**src/rtl/control_fsm_if.sv**
```systemverilog
// ---------------------------------------------------------------------------
// control_fsm_if
//
// Bundle of every signal between the instruction-sequencing controller and
// the processor datapath. The controller is the master: it drives the
// load/mux/ALU strobes, the memory write enable and the multiplier request,
// and it publishes its status (halted, err, instr_count). The datapath is
// the slave: it returns the current opcode, the accumulator-zero flag and
// the multiplier completion level.
//
// Parameters
//   CNT_W        width of instr_count, must match the controller's CNT_W
//
// Signals (direction seen from the master / controller)
//   opcode       in   8      IR[7:0] from datapath
//   zflag        in   1      accumulator-zero flag
//   mullDone     in   1      multiplier completion, level
//   muxPC        out  1      1: PC<=IR branch target; 0: PC<=PC+1
//   muxMAR       out  1      1: MAR<=PC; 0: MAR<=IR[15:8]
//   muxACC       out  1      1: ACC<=MDR; 0: ACC<=ALU result
//   loadPC       out  1      PC load strobe
//   loadMAR      out  1      MAR load strobe
//   loadMDR      out  1      MDR<=MemQ strobe
//   loadIR       out  1      IR<=MDR strobe
//   loadACC      out  1      ACC load strobe
//   opALU        out  1      ALU select: 0 ADD, 1 SUB
//   mullACC      out  1      multiplier run request
//   MemW         out  1      memory write enable
//   halted       out  1      high while halted
//   err          out  1      sticky multiplier-timeout flag
//   instr_count  out  CNT_W  retired-instruction count
// ---------------------------------------------------------------------------
interface control_fsm_if #(
  parameter int CNT_W = 16
) ();

  // Datapath -> controller
  logic [7:0]       opcode;
  logic             zflag;
  logic             mullDone;

  // Controller -> datapath strobes
  logic             muxPC;
  logic             muxMAR;
  logic             muxACC;
  logic             loadPC;
  logic             loadMAR;
  logic             loadMDR;
  logic             loadIR;
  logic             loadACC;
  logic             opALU;
  logic             mullACC;
  logic             MemW;

  // Controller status
  logic             halted;
  logic             err;
  logic [CNT_W-1:0] instr_count;

  modport master (
    input  opcode, zflag, mullDone,
    output muxPC, muxMAR, muxACC,
    output loadPC, loadMAR, loadMDR, loadIR, loadACC,
    output opALU, mullACC, MemW,
    output halted, err, instr_count
  );

  modport slave (
    output opcode, zflag, mullDone,
    input  muxPC, muxMAR, muxACC,
    input  loadPC, loadMAR, loadMDR, loadIR, loadACC,
    input  opALU, mullACC, MemW,
    input  halted, err, instr_count
  );

endinterface : control_fsm_if

```
**src/rtl/control_fsm.sv**
```systemverilog
// ---------------------------------------------------------------------------
// control_fsm
//
// Multi-cycle instruction sequencer for the accumulator datapath. Walks each
// instruction through fetch, decode and execute states and drives the
// datapath strobes for every cycle. All strobes are registered Moore
// outputs: they are decoded from the next state and loaded on the same edge
// as the state register, so each strobe is glitch-free and valid for the
// whole cycle the state is occupied.
//
// Instruction latency (S_FETCH0 entry to next S_FETCH0 entry):
//   NOP / undefined / JMPZ not taken : 4
//   JUMP / JMPZ taken                : 5
//   STORE                            : 6
//   LOAD / ADD / SUB                 : 7
//   MUL2                             : 4 + cycles spent in S_MUL
//
// Parameters
//   MUL_TIMEOUT  max S_MUL cycles waited for mullDone before error halt (>=1)
//   CNT_W        width of the retired-instruction counter
//
// Ports
//   clk          in   system clock, all state on rising edge
//   rst          in   asynchronous active-high reset
//   dp           master side of control_fsm_if (opcode/zflag/mullDone in,
//                strobes, halted, err and instr_count out)
// ---------------------------------------------------------------------------
module control_fsm #(
  parameter int MUL_TIMEOUT = 16,
  parameter int CNT_W       = 16
) (
  input  logic          clk,
  input  logic          rst,
  control_fsm_if.master dp
);

  // Wide enough to hold MUL_TIMEOUT itself.
  localparam int MCW = $clog2(MUL_TIMEOUT + 1);
  localparam logic [MCW-1:0] MUL_LAST = MCW'(MUL_TIMEOUT - 1);

  // -------------------------------------------------------------------------
  // Opcode map (IR[7:0]); any value not listed executes as NOP.
  // -------------------------------------------------------------------------
  localparam logic [7:0] OP_NOP   = 8'h00;
  localparam logic [7:0] OP_LOAD  = 8'h01;
  localparam logic [7:0] OP_STORE = 8'h02;
  localparam logic [7:0] OP_ADD   = 8'h03;
  localparam logic [7:0] OP_SUB   = 8'h04;
  localparam logic [7:0] OP_JUMP  = 8'h05;
  localparam logic [7:0] OP_JMPZ  = 8'h06;
  localparam logic [7:0] OP_MUL2  = 8'h07;
  localparam logic [7:0] OP_HALT  = 8'h08;

  typedef enum logic [3:0] {
    S_FETCH0,
    S_FETCH1,
    S_FETCH2,
    S_DECODE,
    S_RD0,
    S_RD1,
    S_RD2,
    S_ST0,
    S_ST1,
    S_JMP,
    S_MUL,
    S_HALT
  } state_t;

  // One record for every per-cycle datapath control; err lives apart
  // because it is sticky rather than decoded from the state.
  typedef struct packed {
    logic muxPC;
    logic muxMAR;
    logic muxACC;
    logic loadPC;
    logic loadMAR;
    logic loadMDR;
    logic loadIR;
    logic loadACC;
    logic opALU;
    logic mullACC;
    logic MemW;
    logic halted;
  } ctl_t;

  // -------------------------------------------------------------------------
  // State
  // -------------------------------------------------------------------------
  state_t           r_state;
  logic             r_boot;      // first edge after reset re-enters S_FETCH0
  logic [7:0]       r_op;        // opcode captured when leaving S_DECODE
  logic [MCW-1:0]   r_mul_cnt;   // completed S_MUL cycles of this MUL2
  ctl_t             r_ctl;
  logic             r_err;
  logic [CNT_W-1:0] r_count;

  state_t           w_next;
  ctl_t             w_ctl;
  logic             w_retire;    // this edge enters S_FETCH0 after an instruction
  logic             w_timeout;   // this edge gives up on the multiplier

  // -------------------------------------------------------------------------
  // Next-state logic
  //
  // Reset parks the machine in S_FETCH0 with every strobe low. Because the
  // strobes are decoded from the next state, the S_FETCH0 strobes only
  // appear once an edge *enters* S_FETCH0; r_boot makes the first edge after
  // reset do exactly that, without counting it as a retired instruction.
  // -------------------------------------------------------------------------
  always_comb begin
    // NOTE: every signal written here gets a value before any branch, so no
    // path leaves it unassigned and no latch is inferred.
    w_next    = r_state;
    w_retire  = 1'b0;
    w_timeout = 1'b0;

    if (r_boot) begin
      w_next = S_FETCH0;
    end else begin
      case (r_state)
        S_FETCH0: w_next = S_FETCH1;
        S_FETCH1: w_next = S_FETCH2;
        S_FETCH2: w_next = S_DECODE;

        // IR is valid here; zflag is only ever looked at in this state.
        S_DECODE: begin
          case (dp.opcode)
            OP_LOAD, OP_ADD, OP_SUB: w_next = S_RD0;
            OP_STORE:                w_next = S_ST0;
            OP_JUMP:                 w_next = S_JMP;
            OP_JMPZ: begin
              if (dp.zflag) begin
                w_next = S_JMP;
              end else begin
                w_next   = S_FETCH0;
                w_retire = 1'b1;
              end
            end
            OP_MUL2:                 w_next = S_MUL;
            OP_HALT:                 w_next = S_HALT;
            default: begin           // OP_NOP and every undefined opcode
              w_next   = S_FETCH0;
              w_retire = 1'b1;
            end
          endcase
        end

        S_RD0: w_next = S_RD1;
        S_RD1: w_next = S_RD2;

        S_RD2, S_ST1, S_JMP: begin
          w_next   = S_FETCH0;
          w_retire = 1'b1;
        end

        S_ST0: w_next = S_ST1;

        // Completion wins over timeout when both land on the last cycle.
        S_MUL: begin
          if (dp.mullDone) begin
            w_next   = S_FETCH0;
            w_retire = 1'b1;
          end else if (r_mul_cnt == MUL_LAST) begin
            w_next    = S_HALT;
            w_timeout = 1'b1;
          end
        end

        S_HALT: w_next = S_HALT;

        // Unused encodings recover to a fresh fetch.
        default: w_next = S_FETCH0;
      endcase
    end
  end

  // -------------------------------------------------------------------------
  // Output decode from the next state. Execute strobes in S_RD2 use the
  // opcode captured at decode, so IR changing mid-instruction is harmless.
  // -------------------------------------------------------------------------
  always_comb begin
    w_ctl = '0;
    case (w_next)
      S_FETCH0: begin
        w_ctl.loadMAR = 1'b1;
        w_ctl.muxMAR  = 1'b1;             // MAR <= PC
      end
      S_FETCH1: begin
        w_ctl.loadMDR = 1'b1;
        w_ctl.loadPC  = 1'b1;             // muxPC=0: PC <= PC+1
      end
      S_FETCH2: w_ctl.loadIR  = 1'b1;
      S_RD0:    w_ctl.loadMAR = 1'b1;     // muxMAR=0: MAR <= IR[15:8]
      S_RD1:    w_ctl.loadMDR = 1'b1;
      S_RD2: begin
        w_ctl.loadACC = 1'b1;
        w_ctl.muxACC  = (r_op == OP_LOAD);
        w_ctl.opALU   = (r_op == OP_SUB);
      end
      S_ST0:    w_ctl.loadMAR = 1'b1;
      S_ST1:    w_ctl.MemW    = 1'b1;
      S_JMP: begin
        w_ctl.loadPC  = 1'b1;
        w_ctl.muxPC   = 1'b1;
      end
      S_MUL:    w_ctl.mullACC = 1'b1;
      S_HALT:   w_ctl.halted  = 1'b1;
      default:  w_ctl = '0;               // S_DECODE: no strobes
    endcase
  end

  // -------------------------------------------------------------------------
  // Registers
  // -------------------------------------------------------------------------
  always_ff @(posedge clk or posedge rst) begin
    if (rst) begin
      r_state   <= S_FETCH0;
      r_boot    <= 1'b1;
      r_op      <= OP_NOP;
      r_mul_cnt <= '0;
      r_ctl     <= '0;
      r_err     <= 1'b0;
      r_count   <= '0;
    end else begin
      // NOTE: non-blocking assignments so every register here samples the
      // values from before this edge, independent of statement order.
      r_state <= w_next;
      r_boot  <= 1'b0;
      r_ctl   <= w_ctl;

      if (r_state == S_DECODE) begin
        r_op <= dp.opcode;
      end

      // Held at zero outside S_MUL, which also clears it on every entry.
      if (r_state == S_MUL) begin
        r_mul_cnt <= r_mul_cnt + 1'b1;
      end else begin
        r_mul_cnt <= '0;
      end

      if (w_timeout) begin
        r_err <= 1'b1;
      end

      // Wraps modulo 2^CNT_W.
      if (w_retire) begin
        r_count <= r_count + 1'b1;
      end
    end
  end

  // -------------------------------------------------------------------------
  // Outputs
  // -------------------------------------------------------------------------
  assign dp.muxPC       = r_ctl.muxPC;
  assign dp.muxMAR      = r_ctl.muxMAR;
  assign dp.muxACC      = r_ctl.muxACC;
  assign dp.loadPC      = r_ctl.loadPC;
  assign dp.loadMAR     = r_ctl.loadMAR;
  assign dp.loadMDR     = r_ctl.loadMDR;
  assign dp.loadIR      = r_ctl.loadIR;
  assign dp.loadACC     = r_ctl.loadACC;
  assign dp.opALU       = r_ctl.opALU;
  assign dp.mullACC     = r_ctl.mullACC;
  assign dp.MemW        = r_ctl.MemW;
  assign dp.halted      = r_ctl.halted;
  assign dp.err         = r_err;
  assign dp.instr_count = r_count;

endmodule : control_fsm

```
**src/flat_wrapper.sv**
```systemverilog
// flat-port wrapper written by rule: the top's interface ports become plain ports
module control_fsm_flat 
#(
  parameter int MUL_TIMEOUT = 16,
  parameter int CNT_W       = 16
)
  (clk, rst, dp_opcode, dp_zflag, dp_mullDone, dp_muxPC, dp_muxMAR, dp_muxACC, dp_loadPC, dp_loadMAR, dp_loadMDR, dp_loadIR, dp_loadACC, dp_opALU, dp_mullACC, dp_MemW, dp_halted, dp_err, dp_instr_count);
  control_fsm_if #(.CNT_W(CNT_W)) dp_i ();
  input  logic clk;
  input  logic rst;
  input wire logic [$bits(dp_i.opcode)-1:0] dp_opcode;
  input wire logic [$bits(dp_i.zflag)-1:0] dp_zflag;
  input wire logic [$bits(dp_i.mullDone)-1:0] dp_mullDone;
  output wire logic [$bits(dp_i.muxPC)-1:0] dp_muxPC;
  output wire logic [$bits(dp_i.muxMAR)-1:0] dp_muxMAR;
  output wire logic [$bits(dp_i.muxACC)-1:0] dp_muxACC;
  output wire logic [$bits(dp_i.loadPC)-1:0] dp_loadPC;
  output wire logic [$bits(dp_i.loadMAR)-1:0] dp_loadMAR;
  output wire logic [$bits(dp_i.loadMDR)-1:0] dp_loadMDR;
  output wire logic [$bits(dp_i.loadIR)-1:0] dp_loadIR;
  output wire logic [$bits(dp_i.loadACC)-1:0] dp_loadACC;
  output wire logic [$bits(dp_i.opALU)-1:0] dp_opALU;
  output wire logic [$bits(dp_i.mullACC)-1:0] dp_mullACC;
  output wire logic [$bits(dp_i.MemW)-1:0] dp_MemW;
  output wire logic [$bits(dp_i.halted)-1:0] dp_halted;
  output wire logic [$bits(dp_i.err)-1:0] dp_err;
  output wire logic [$bits(dp_i.instr_count)-1:0] dp_instr_count;
  assign dp_i.opcode = dp_opcode;
  assign dp_i.zflag = dp_zflag;
  assign dp_i.mullDone = dp_mullDone;
  assign dp_muxPC = dp_i.muxPC;
  assign dp_muxMAR = dp_i.muxMAR;
  assign dp_muxACC = dp_i.muxACC;
  assign dp_loadPC = dp_i.loadPC;
  assign dp_loadMAR = dp_i.loadMAR;
  assign dp_loadMDR = dp_i.loadMDR;
  assign dp_loadIR = dp_i.loadIR;
  assign dp_loadACC = dp_i.loadACC;
  assign dp_opALU = dp_i.opALU;
  assign dp_mullACC = dp_i.mullACC;
  assign dp_MemW = dp_i.MemW;
  assign dp_halted = dp_i.halted;
  assign dp_err = dp_i.err;
  assign dp_instr_count = dp_i.instr_count;
  control_fsm #(.MUL_TIMEOUT(MUL_TIMEOUT), .CNT_W(CNT_W)) u_core (.clk(clk), .rst(rst), .dp(dp_i));
endmodule
```
**config.mk**
```make
export PLATFORM = asap7
export DESIGN_NAME = control_fsm_flat
export DESIGN_NICKNAME = d
export VERILOG_FILES = /design/src/rtl/control_fsm_if.sv /design/src/rtl/control_fsm.sv /design/src/flat_wrapper.sv
export SDC_FILE = /design/constraint.sdc
export NUM_CORES = 1
export LEC_CHECK = 0
export BUFFER_PORTS_ARGS = -buffer_cell BUFx2_ASAP7_75t_R
export CORE_ASPECT_RATIO = 0.6
export CORE_MARGIN = 1
export CORE_UTILIZATION = 40
export CORNER = TC
export CTS_CLUSTER_SIZE = 14
export DETAILED_ROUTE_END_ITERATION = 16
export SYNTH_ARGS = -nofsm -noshare
export SYNTH_HDL_FRONTEND = slang
export SYNTH_SLANG_ARGS = --single-unit
export TNS_END_PERCENT = 100
```
**constraint.sdc**
```tcl
# times in ps, capacitances in fF
create_clock -name clk -period 590 [get_ports clk]
set_input_delay 29.5 -clock clk [delete_from_list [all_inputs] [get_ports clk]]
set_output_delay 29.5 -clock clk [all_outputs]
set_load 1 [all_outputs]
```
==> results_dict.tcl, run 1 <==
set metrics [dict create \
    outcome "complete, no violations" \
    multi_input_area_sq_um 15.2 \
    hold_path.class "primary input to flop" \
    cts_buffers 5 \
    cts_root_buf "BUFx4" \
    syn_inst 241 \
    relSlewSlack_pct 35.1 \
    m4_length_um 61 \
    cp_slowest_cell "DFFASRHQNx1" \
    most-common-layout-cells "DFFASRHQNx1 (47), TIEHIx1 (47), BUFx2 (46), INVx1 (43)" \
    synth_seq_area_share_pct 50.2 \
    area_delta_synth_final_pct 20.6 \
    m2Wirelength_um 282 \
    fin_crit_sh_pct 57.7 \
    reg2reg_setup_slack_ps 250 \
    cts_tree "built" \
    fillers 455 \
    wl_m3_um 263 \
    hp-start "dp_opcode[1]" \
    arrival_ps 382 \
    rsz0062_at_grt "no" \
    finalSetupViolations 0 \
    vias 2388 \
    fmax_mhz 2940 \
    gp_congestion 0.561 \
    dp_hpwl_um 483 \
    cp.required_ps 631 \
    skew_ps 3.69 \
    seqCellArea_sq_um 17.8 \
    finalCriticalPeriod_ps 340 \
    worstHoldPathCells 2 \
    netlist.area_leader.share_pct 50.2 \
    yosys-top-cells-area "DFFASRHQNx1 (50%), INVx1 (5.4%), XNOR2x2 (4.5%), OA21x2 (4.0%), AND2x2 (3.7%)" \
    die_h_um 9.29 \
    antennaDiodeCount 0 \
    insertion_delay_ps 58 \
    htree_levels 2 \
    grt_pass1_wl_um 1010 \
    first_iter_violations 36 \
    ys_types 34 \
    p_per_area_mw_per_mm2 5320 \
    die_area_sq_um 132 \
    p_leak_uw 0.0298 \
    max_cap_viol_count 0 \
    holdWs_ps 8.18 \
    crit_family "simple AND/OR/NAND/NOR gates" \
    nNetsFinal 346 \
    num_io_pins 41 \
    die_x_um 14.2 \
    ys_ff_latch 47 \
    ir_worst_vdd_uv 1090 \
    wl_um 629 \
    r2r-end "u_core.dp.muxACC" \
    grt_pass1_vias 2124 \
    cp_max_fo 8 \
    slowest_delay_ps 89 \
    cts_max_path_buffers 2 \
    io_buffers 40 \
    crit_buf_inv 0 \
    dr.pass1.iters 2 \
    ff2ff_path_depth 6 \
    via_per_inst 6.17 \
    clock-sinks 47 \
    ant_nets 0 \
    slew_viol_final 0 \
    routedWlPerCell_um 1.63 \
    path_clk_slew_ps 26 \
    crit_chain "NAND2x1 > NOR3x1 > AO221x1 > AOI211x1 > AND5x1 > AND3x2" \
    yosysWarnings 1 \
    grt_usage_pct 6.05 \
    cp-end-kind "flop" \
    cts_setup_buffers 0 \
    drive_gt1_share_pct 31.6 \
    finalHoldViolations 0 \
    tns_ps 0 \
    start_kind "flop" \
    timing.rr.start "u_core.r_state[2]" \
    core.rowCount 26 \
    syn_area_sq_um 35.5 \
    grt_overflow_total 0 \
    tightest_slew_ps 208 \
    yosys.area.top_type "DFFASRHQNx1" \
    worstSetupPathType "flop to flop" \
    hold_end "u_core.r_op[1]" \
    grt_max_degree 48 \
    cts_resized 0 \
    drc_errors 0 \
    core_area_sq_um 84.9 \
    syn-mean-instance-area_sq_um 0.147 \
    initial_core_util_pct 41.8 \
]
[cell families after synthesis]
kind of cell              after synthesis  share of synthesized area, %
xor gates and xnor gates               15                          6.86
DFF                                    47                          50.2
buffers and inverters                  49                          6.74
AOI/OAI and AO/OA                      36                          11.0
and+or+nand+nor                        92                          24.9
other                                   2                         0.247
[flip-flops by register name, summed over array words and instances, names as in the netlist, 4 cells and up]
signal / flops
u_core.dp.instr_count: 16
u_core.r_op: 8
u_core.r_mul_cnt: 5
u_core.r_state: 4
[power by group]
part | switching [uW] | internal, uW
Clock | 28.7 | 28.3
Combinational | 28.9 | 33.9
Sequential | 14.4 | 93.1
[stage by stage]
step           power, uW  instance area (sq um)  util, %  setup slack [ps]  instances
2_1_floorplan        156                   37.5        -               281        287
3_3_place_gp         172                   41.5     48.8               261        374
3_5_place_dp         173                   41.5     48.8               254        374
4_1_cts              229                   42.7     50.3               250        386
5_1_grt              236                   42.8     50.4               235        387
6_report             227                   42.8     50.4               250        387
[how the worst max path moves through the flow]
stage | cells after the start | endpoint | slack (ps) | startpoint
global route | 6 | u_core.dp.opALU | 235 | u_core.r_state[2]
floorplan | 6 | u_core.dp.opALU | 281 | u_core.r_state[0]
finish | 6 | u_core.dp.muxACC | 250 | u_core.r_state[2]
detailed placement | 6 | u_core.dp.opALU | 254 | u_core.r_state[2]
global placement | 6 | u_core.dp.muxACC | 261 | u_core.r_state[2]
CTS | 6 | u_core.dp.opALU | 250 | u_core.r_state[2]
[area by class of cell]
type                       instances  share of cell area [%]
timing repair buffer              45                    7.67
multi-input combinational        143                    35.5
clock buffer                       8                    2.18
tie                               48                    4.91
sequential                        47                    41.7
inverter                          44                    4.53
tap                               52                    3.55
[what timing repair did]
item	in CTS	in global routing
hold buffers	4	1
setup endpoints to repair	0	0
hold endpoints to repair	4	1
[layer usage]
| layer | track usage [%] | share of wire (%) |
|---|---|---|
| M2 | 15.3 | 45 |
| M3 | 9.79 | 42 |
| M4 | 2.99 | 9.7 |
| M5 | 1.99 | 3.3 |
| M6 | 0 | 0 |
| M7 | 0 | 0 |
[synth_stat cells (all sizes together)]
master / number
OR2: 3
NOR2: 12
AO32: 3
AND5: 1
BUF: 5
NOR3: 4
AOI22: 1
AND3: 17
NAND2: 10
XNOR2: 12
AOI21: 6
AO21: 7
TIEHI: 1
OR3: 11
AO221: 1
XOR2: 3
INV: 44
AND4: 11
OAI21: 2
NAND3: 1
DFFASRHQN: 47
TIELO: 1
OA211: 1
OR4: 7
AOI211: 1
OA21: 14
AND2: 15
[worst reg2reg max path, stage delays in order (launching register included)]
cell and delay [ps]:
DFFASRHQNx1 89, NAND2x1 39, NOR3x1 24, AO221x1 35, AOI211x1 51, AND5x1 58
AND3x2 30
Power figures use the tool's default switching activity.
==> run 2: changes to the inputs <==
clock period = 340 ps   (was 590 ps; I/O delays follow)
==> results_dict.tcl, run 2 (same netlist as run 1, synthesis figures left out) <==
set metrics [dict create \
    max_cap_viol_count 0 \
    cts_tree "built" \
    dp_hpwl_um 498 \
    fmax_mhz 3090 \
    p_per_area_mw_per_mm2 9100 \
    ant_nets 0 \
    p_leak_uw 0.0314 \
    clock-sinks 47 \
    num_io_pins 41 \
    p_comb_share_pct 30.4 \
    start_kind "flop" \
    timing.rr.start "u_core.r_state[0]" \
    cp.depth 6 \
    most-common-layout-cells "BUFx2 (53), DFFASRHQNx1 (47), TIEHIx1 (47), INVx1 (43)" \
    grt_usage_pct 6.45 \
    stdcell_count 402 \
    tightest_slew_ps 107 \
    largest_reg_flops 16 \
    finalHoldViolations 0 \
    worstHoldPathCells 3 \
    die_x_um 14.2 \
    die_area_sq_um 132 \
    cp.required_ps 382 \
    fin_util_pct 51.7 \
    fillers 472 \
    area_delta_synth_final_pct 23.8 \
    tns_ps 0 \
    path_clk_slew_ps 28 \
    final_common_cell "BUFx2" \
    grt_overflow_total 0 \
    power_switching_uw 130 \
    postPlaceCellArea_sq_um 42.2 \
    core.rowCount 26 \
    routedWlPerCell_um 1.60 \
    cp_max_fo 8 \
    skew_ps 4.19 \
    slowest_delay_ps 86 \
    grt_max_degree 26 \
    finalCriticalPeriod_ps 324 \
    crit_chain "OR2x2 > NOR3x1 > AO221x1 > AOI211x1 > AND5x1 > AND3x2" \
    cts_resized 0 \
    htree_levels 2 \
    dp.cells 382 \
    finalSetupViolations 0 \
    insertion_delay_ps 59 \
    nNetsFinal 361 \
    cp-end-kind "flop" \
    wl_um 645 \
    drive_gt1_share_pct 34.6 \
    worstSetupPathType "flop to flop" \
    cts_max_path_buffers 2 \
    die_h_um 9.29 \
    pwr-share-seq_pct 45.4 \
    grt_pass1_wl_um 1070 \
    fin_crit_sh_pct 95.2 \
    relSlewSlack_pct 66.5 \
    sw_frac_of_total_pct 32.6 \
    slew_viol_final 0 \
    first_iter_violations 63 \
    rsz0062_at_grt "no" \
    drc_errors 0 \
    outcome "complete, no violations" \
    via_per_inst 6.02 \
    startpoint "u_core.r_state[0]" \
    ir_worst_vdd_uv 2380 \
    crit_family "simple AND/OR/NAND/NOR gates" \
    gp_congestion 0.546 \
    ff2ff_path_depth 6 \
    crit_buf_inv 0 \
    cts_setup_buffers 0 \
    grt_pass1_vias 2216 \
    hp-start "dp_opcode[3]" \
    io_buffers 40 \
    p_clk_share_pct 24.1 \
    dr.pass1.iters 3 \
    cp_slowest_cell "DFFASRHQNx1" \
    arrival_ps 365 \
    p_int_uw 269 \
    cts_buffers 5 \
    design_area_sq_um 43.9 \
    cts_root_buf "BUFx4" \
    hold_path.class "primary input to flop" \
    antennaDiodeCount 0 \
    initial_core_util_pct 41.8 \
    core_area_sq_um 84.9 \
    vias 2421 \
]
-- run 2: cell count changes in the layout (fill, tap and decap cells not counted), sizes merged --
cell,change
INV,+1
BUF,+14
-- run 2: worst reg2reg max path, delay by kind of cell, from the launching register on --
family           cells  stage delay (ps)
AO/OA/AOI/OAI        2               78
flip-flops           1               86
AND/OR/NAND/NOR      4              143
-- run 2: cell type report --
| class | count | area [sq um] | share of cell area (%) |
|---|---|---|---|
| Tap cell | 52 | 1.52 | 3.45 |
| Tie cell | 48 | 2.10 | 4.78 |
| Clock inverter | 1 | 0.0875 | 0.199 |
| Timing Repair Buffer | 60 | 4.49 | 10.2 |
| Clock buffer | 7 | 0.787 | 1.79 |
| Multi-Input combinational cell | 143 | 15.2 | 34.6 |
| Inverter | 44 | 1.94 | 4.42 |
| Sequential cell | 47 | 17.8 | 40.6 |
-- run 2: per-layer routing --
metal / global-route usage, % / wire length, um / share of wire, %
M2: 17.2 / 304 / 47
M3: 9.91 / 257 / 40
M4: 2.84 / 62 / 9.6
M5: 2.25 / 21 / 3.3
M6: 0 / 0 / 0
M7: 0 / 0 / 0
-- run 2: path summary, 6_finish.rpt --
| kind | to | slack [ps] |
|---|---|---|
| setup / recovery | u_core.dp.opALU | 16 |
| hold / removal | u_core.r_op[3] | 5 |
| setup reg to reg | u_core.dp.opALU | 16 |
| hold reg to reg | u_core.dp.instr_count[15] | 59 |
| max in group asynchronous | u_core.r_state[3] | 237 |
| min in group asynchronous | u_core.dp.instr_count[15] | 10 |
-- run 2: through the flow --
step | hold WS (ps) | setup slack (ps) | power (uW)
detailed placement | 43.3 | 24.1 | 306
finish | 4.92 | 16.2 | 400
floorplan | 27.7 | 30.8 | 271
CTS | 2.97 | 17.3 | 404
global route | 1.76 | 4.29 | 417
global placement | 43.3 | 28.5 | 305
-- run 2: timing repair --
action	4_1_cts	5_1_grt
endpoints found under the hold margin	28	0
setup endpoints to repair	0	0
hold buffers	12	0
-- run 2: power by group through the flow --
stage / clock network [uW] / logic, uW / registers [uW]
global placement: 0 / 119 / 186
floorplan: 0 / 84.9 / 187
finish: 96.4 / 122 / 181
CTS: 99.2 / 123 / 182
global route: 104 / 129 / 184
detailed placement: 0 / 120 / 186
==> run 3: changes to the inputs <==
PLACE_DENSITY_LB_ADDON = 0.3   (was unset)
==> results_dict.tcl, run 3 (same netlist as run 1, synthesis figures left out) <==
set metrics [dict create \
    finalHoldViolations 3 \
    tightest_slew_ps 129 \
    first_iter_violations 59 \
    timing.rr.start "u_core.r_state[1]" \
    fin_crit_sh_pct 94.4 \
    m2Wirelength_um 295 \
    cts_setup_buffers 0 \
    tns_ps 0 \
    slowest_delay_ps 86 \
    core_area_sq_um 84.9 \
    violations "hold timing" \
    cts_tree "built" \
    cp.depth 6 \
    ant_nets 0 \
    drc_errors 0 \
    final_common_cell "BUFx2" \
    htree_levels 2 \
    largest_reg_flops 16 \
    wl_um 638 \
    outcome "finished with violations" \
    grt_pass1_wl_um 1030 \
    dp_hpwl_um 495 \
    cp_max_fo 8 \
    arrival_ps 363 \
    max_cap_viol_count 0 \
    grt_usage_pct 6.18 \
    num_io_pins 41 \
    skew_ps 3.77 \
    initial_core_util_pct 41.8 \
    r2r-end "u_core.dp.muxACC" \
    io_buffers 40 \
    fillers 489 \
    grt_max_degree 28 \
    dp.cells 383 \
    routedWlPerCell_um 1.59 \
    p_leak_uw 0.0315 \
    nNetsFinal 361 \
    stdcell_count 402 \
    hold_path.class "primary input to asynchronous set/reset pin" \
    crit_chain "OR2x2 > NOR3x1 > AO221x1 > AOI211x1 > AND5x1 > AND3x2" \
    reg2reg_setup_slack_ps 19 \
    core.rowCount 26 \
    finalCriticalPeriod_ps 321 \
    die_h_um 9.29 \
    most-common-layout-cells "BUFx2 (52), DFFASRHQNx1 (47), TIEHIx1 (47), INVx1 (43)" \
    slew_viol_final 0 \
    die_area_sq_um 132 \
    fmax_mhz 3120 \
    p_per_area_mw_per_mm2 9170 \
    fin_util_pct 51.8 \
    cts_root_buf "BUFx4" \
    worstSetupPathType "flop to flop" \
    cp-end-kind "flop" \
    insertion_delay_ps 58 \
    cp.required_ps 382 \
    vias 2444 \
    area_delta_synth_final_pct 24.0 \
    wl_m3_um 254 \
    rsz0062_at_grt "no" \
    drive_gt1_share_pct 34.6 \
    crit_family "simple AND/OR/NAND/NOR gates" \
    cts_max_path_buffers 2 \
    clock-sinks 47 \
    cp_slowest_cell "DFFASRHQNx1" \
    path_clk_slew_ps 26 \
    grt_overflow_total 0 \
    finalSetupViolations 0 \
    die_x_um 14.2 \
    dp_worst_setup_slack_ps 22.7 \
    relSlewSlack_pct 59.8 \
    antennaDiodeCount 0 \
    via_per_inst 6.08 \
    cts_buffers 5 \
    holdWs_ps -0.996 \
    ff2ff_path_depth 6 \
    start_kind "flop" \
    dr.pass1.iters 2 \
    gp_congestion 0.580 \
    crit_buf_inv 0 \
    ir_worst_vdd_uv 2350 \
    m4_length_um 74 \
    grt_pass1_vias 2214 \
    fin_ws_ps 19.1 \
]
-- run 3: cell types whose count changed in the layout (fill, tap and decap cells not counted), sizes merged --
| cell | before | now |
|---|---|---|
| INV | 45 | 44 |
| BUF | 67 | 68 |
-- run 3: metrics by stage --
step | total power (uW) | instance area [sq um]
6_report | 404 | 44.0
3_3_place_gp | 305 | 42.3
4_1_cts | 405 | 44.0
3_5_place_dp | 306 | 42.3
5_1_grt | 417 | 44.0
2_1_floorplan | 271 | 37.5
-- run 3: layout make-up --
class,instances,area (sq um),share of cell area (%)
flip-flops and latches,47,17.8,40.5
multi-input cells,143,15.2,34.5
repair buffers,60,4.51,10.2
tie cells,48,2.10,4.77
inverters,44,1.94,4.41
well taps,52,1.52,3.45
clock buffers,8,0.933,2.12
-- run 3: how the worst max path moves through the flow --
| stage | end | startpoint | slack [ps] |
|---|---|---|---|
| 6_report | u_core.dp.muxACC | u_core.r_state[1] | 19 |
| 5_1_grt | u_core.dp.muxACC | u_core.r_state[1] | 9 |
| 4_1_cts | u_core.dp.muxACC | u_core.r_state[1] | 20 |
| 3_5_place_dp | u_core.dp.muxACC | u_core.r_state[1] | 23 |
| 3_3_place_gp | u_core.dp.opALU | u_core.r_state[1] | 30 |
| 2_1_floorplan | u_core.dp.opALU | u_core.r_state[0] | 31 |
-- run 3: power breakdown --
part	switching [uW]	internal (uW)	leakage (uW)
clock network	51.0	49.2	0.00114
registers	20.5	161	0.00804
logic	56.5	64.9	0.0223
total	128	275	0.0315
-- run 3: repair_timing --
action                     4_1_cts  5_1_grt
hold buffers                    11        0
gates resized for setup          0        0
setup endpoints to repair        0        0
hold endpoints to repair        31        0
-- run 3: worst register-to-register path: stages, from the launching register on --
cell         delay [ps]
DFFASRHQNx1          86
OR2x2                38
NOR3x1               20
AO221x1              34
AOI211x1             43
AND5x1               55
AND3x2               30
-- run 3: routing by layer --
| layer | track usage (%) | share of wire (%) |
|---|---|---|
| M3 | 9.55 | 40 |
| M6 | 0 | 0 |
| M5 | 1.38 | 1.9 |
| M4 | 3.23 | 12 |
| M7 | 0 | 0 |
| M2 | 16.6 | 46 |
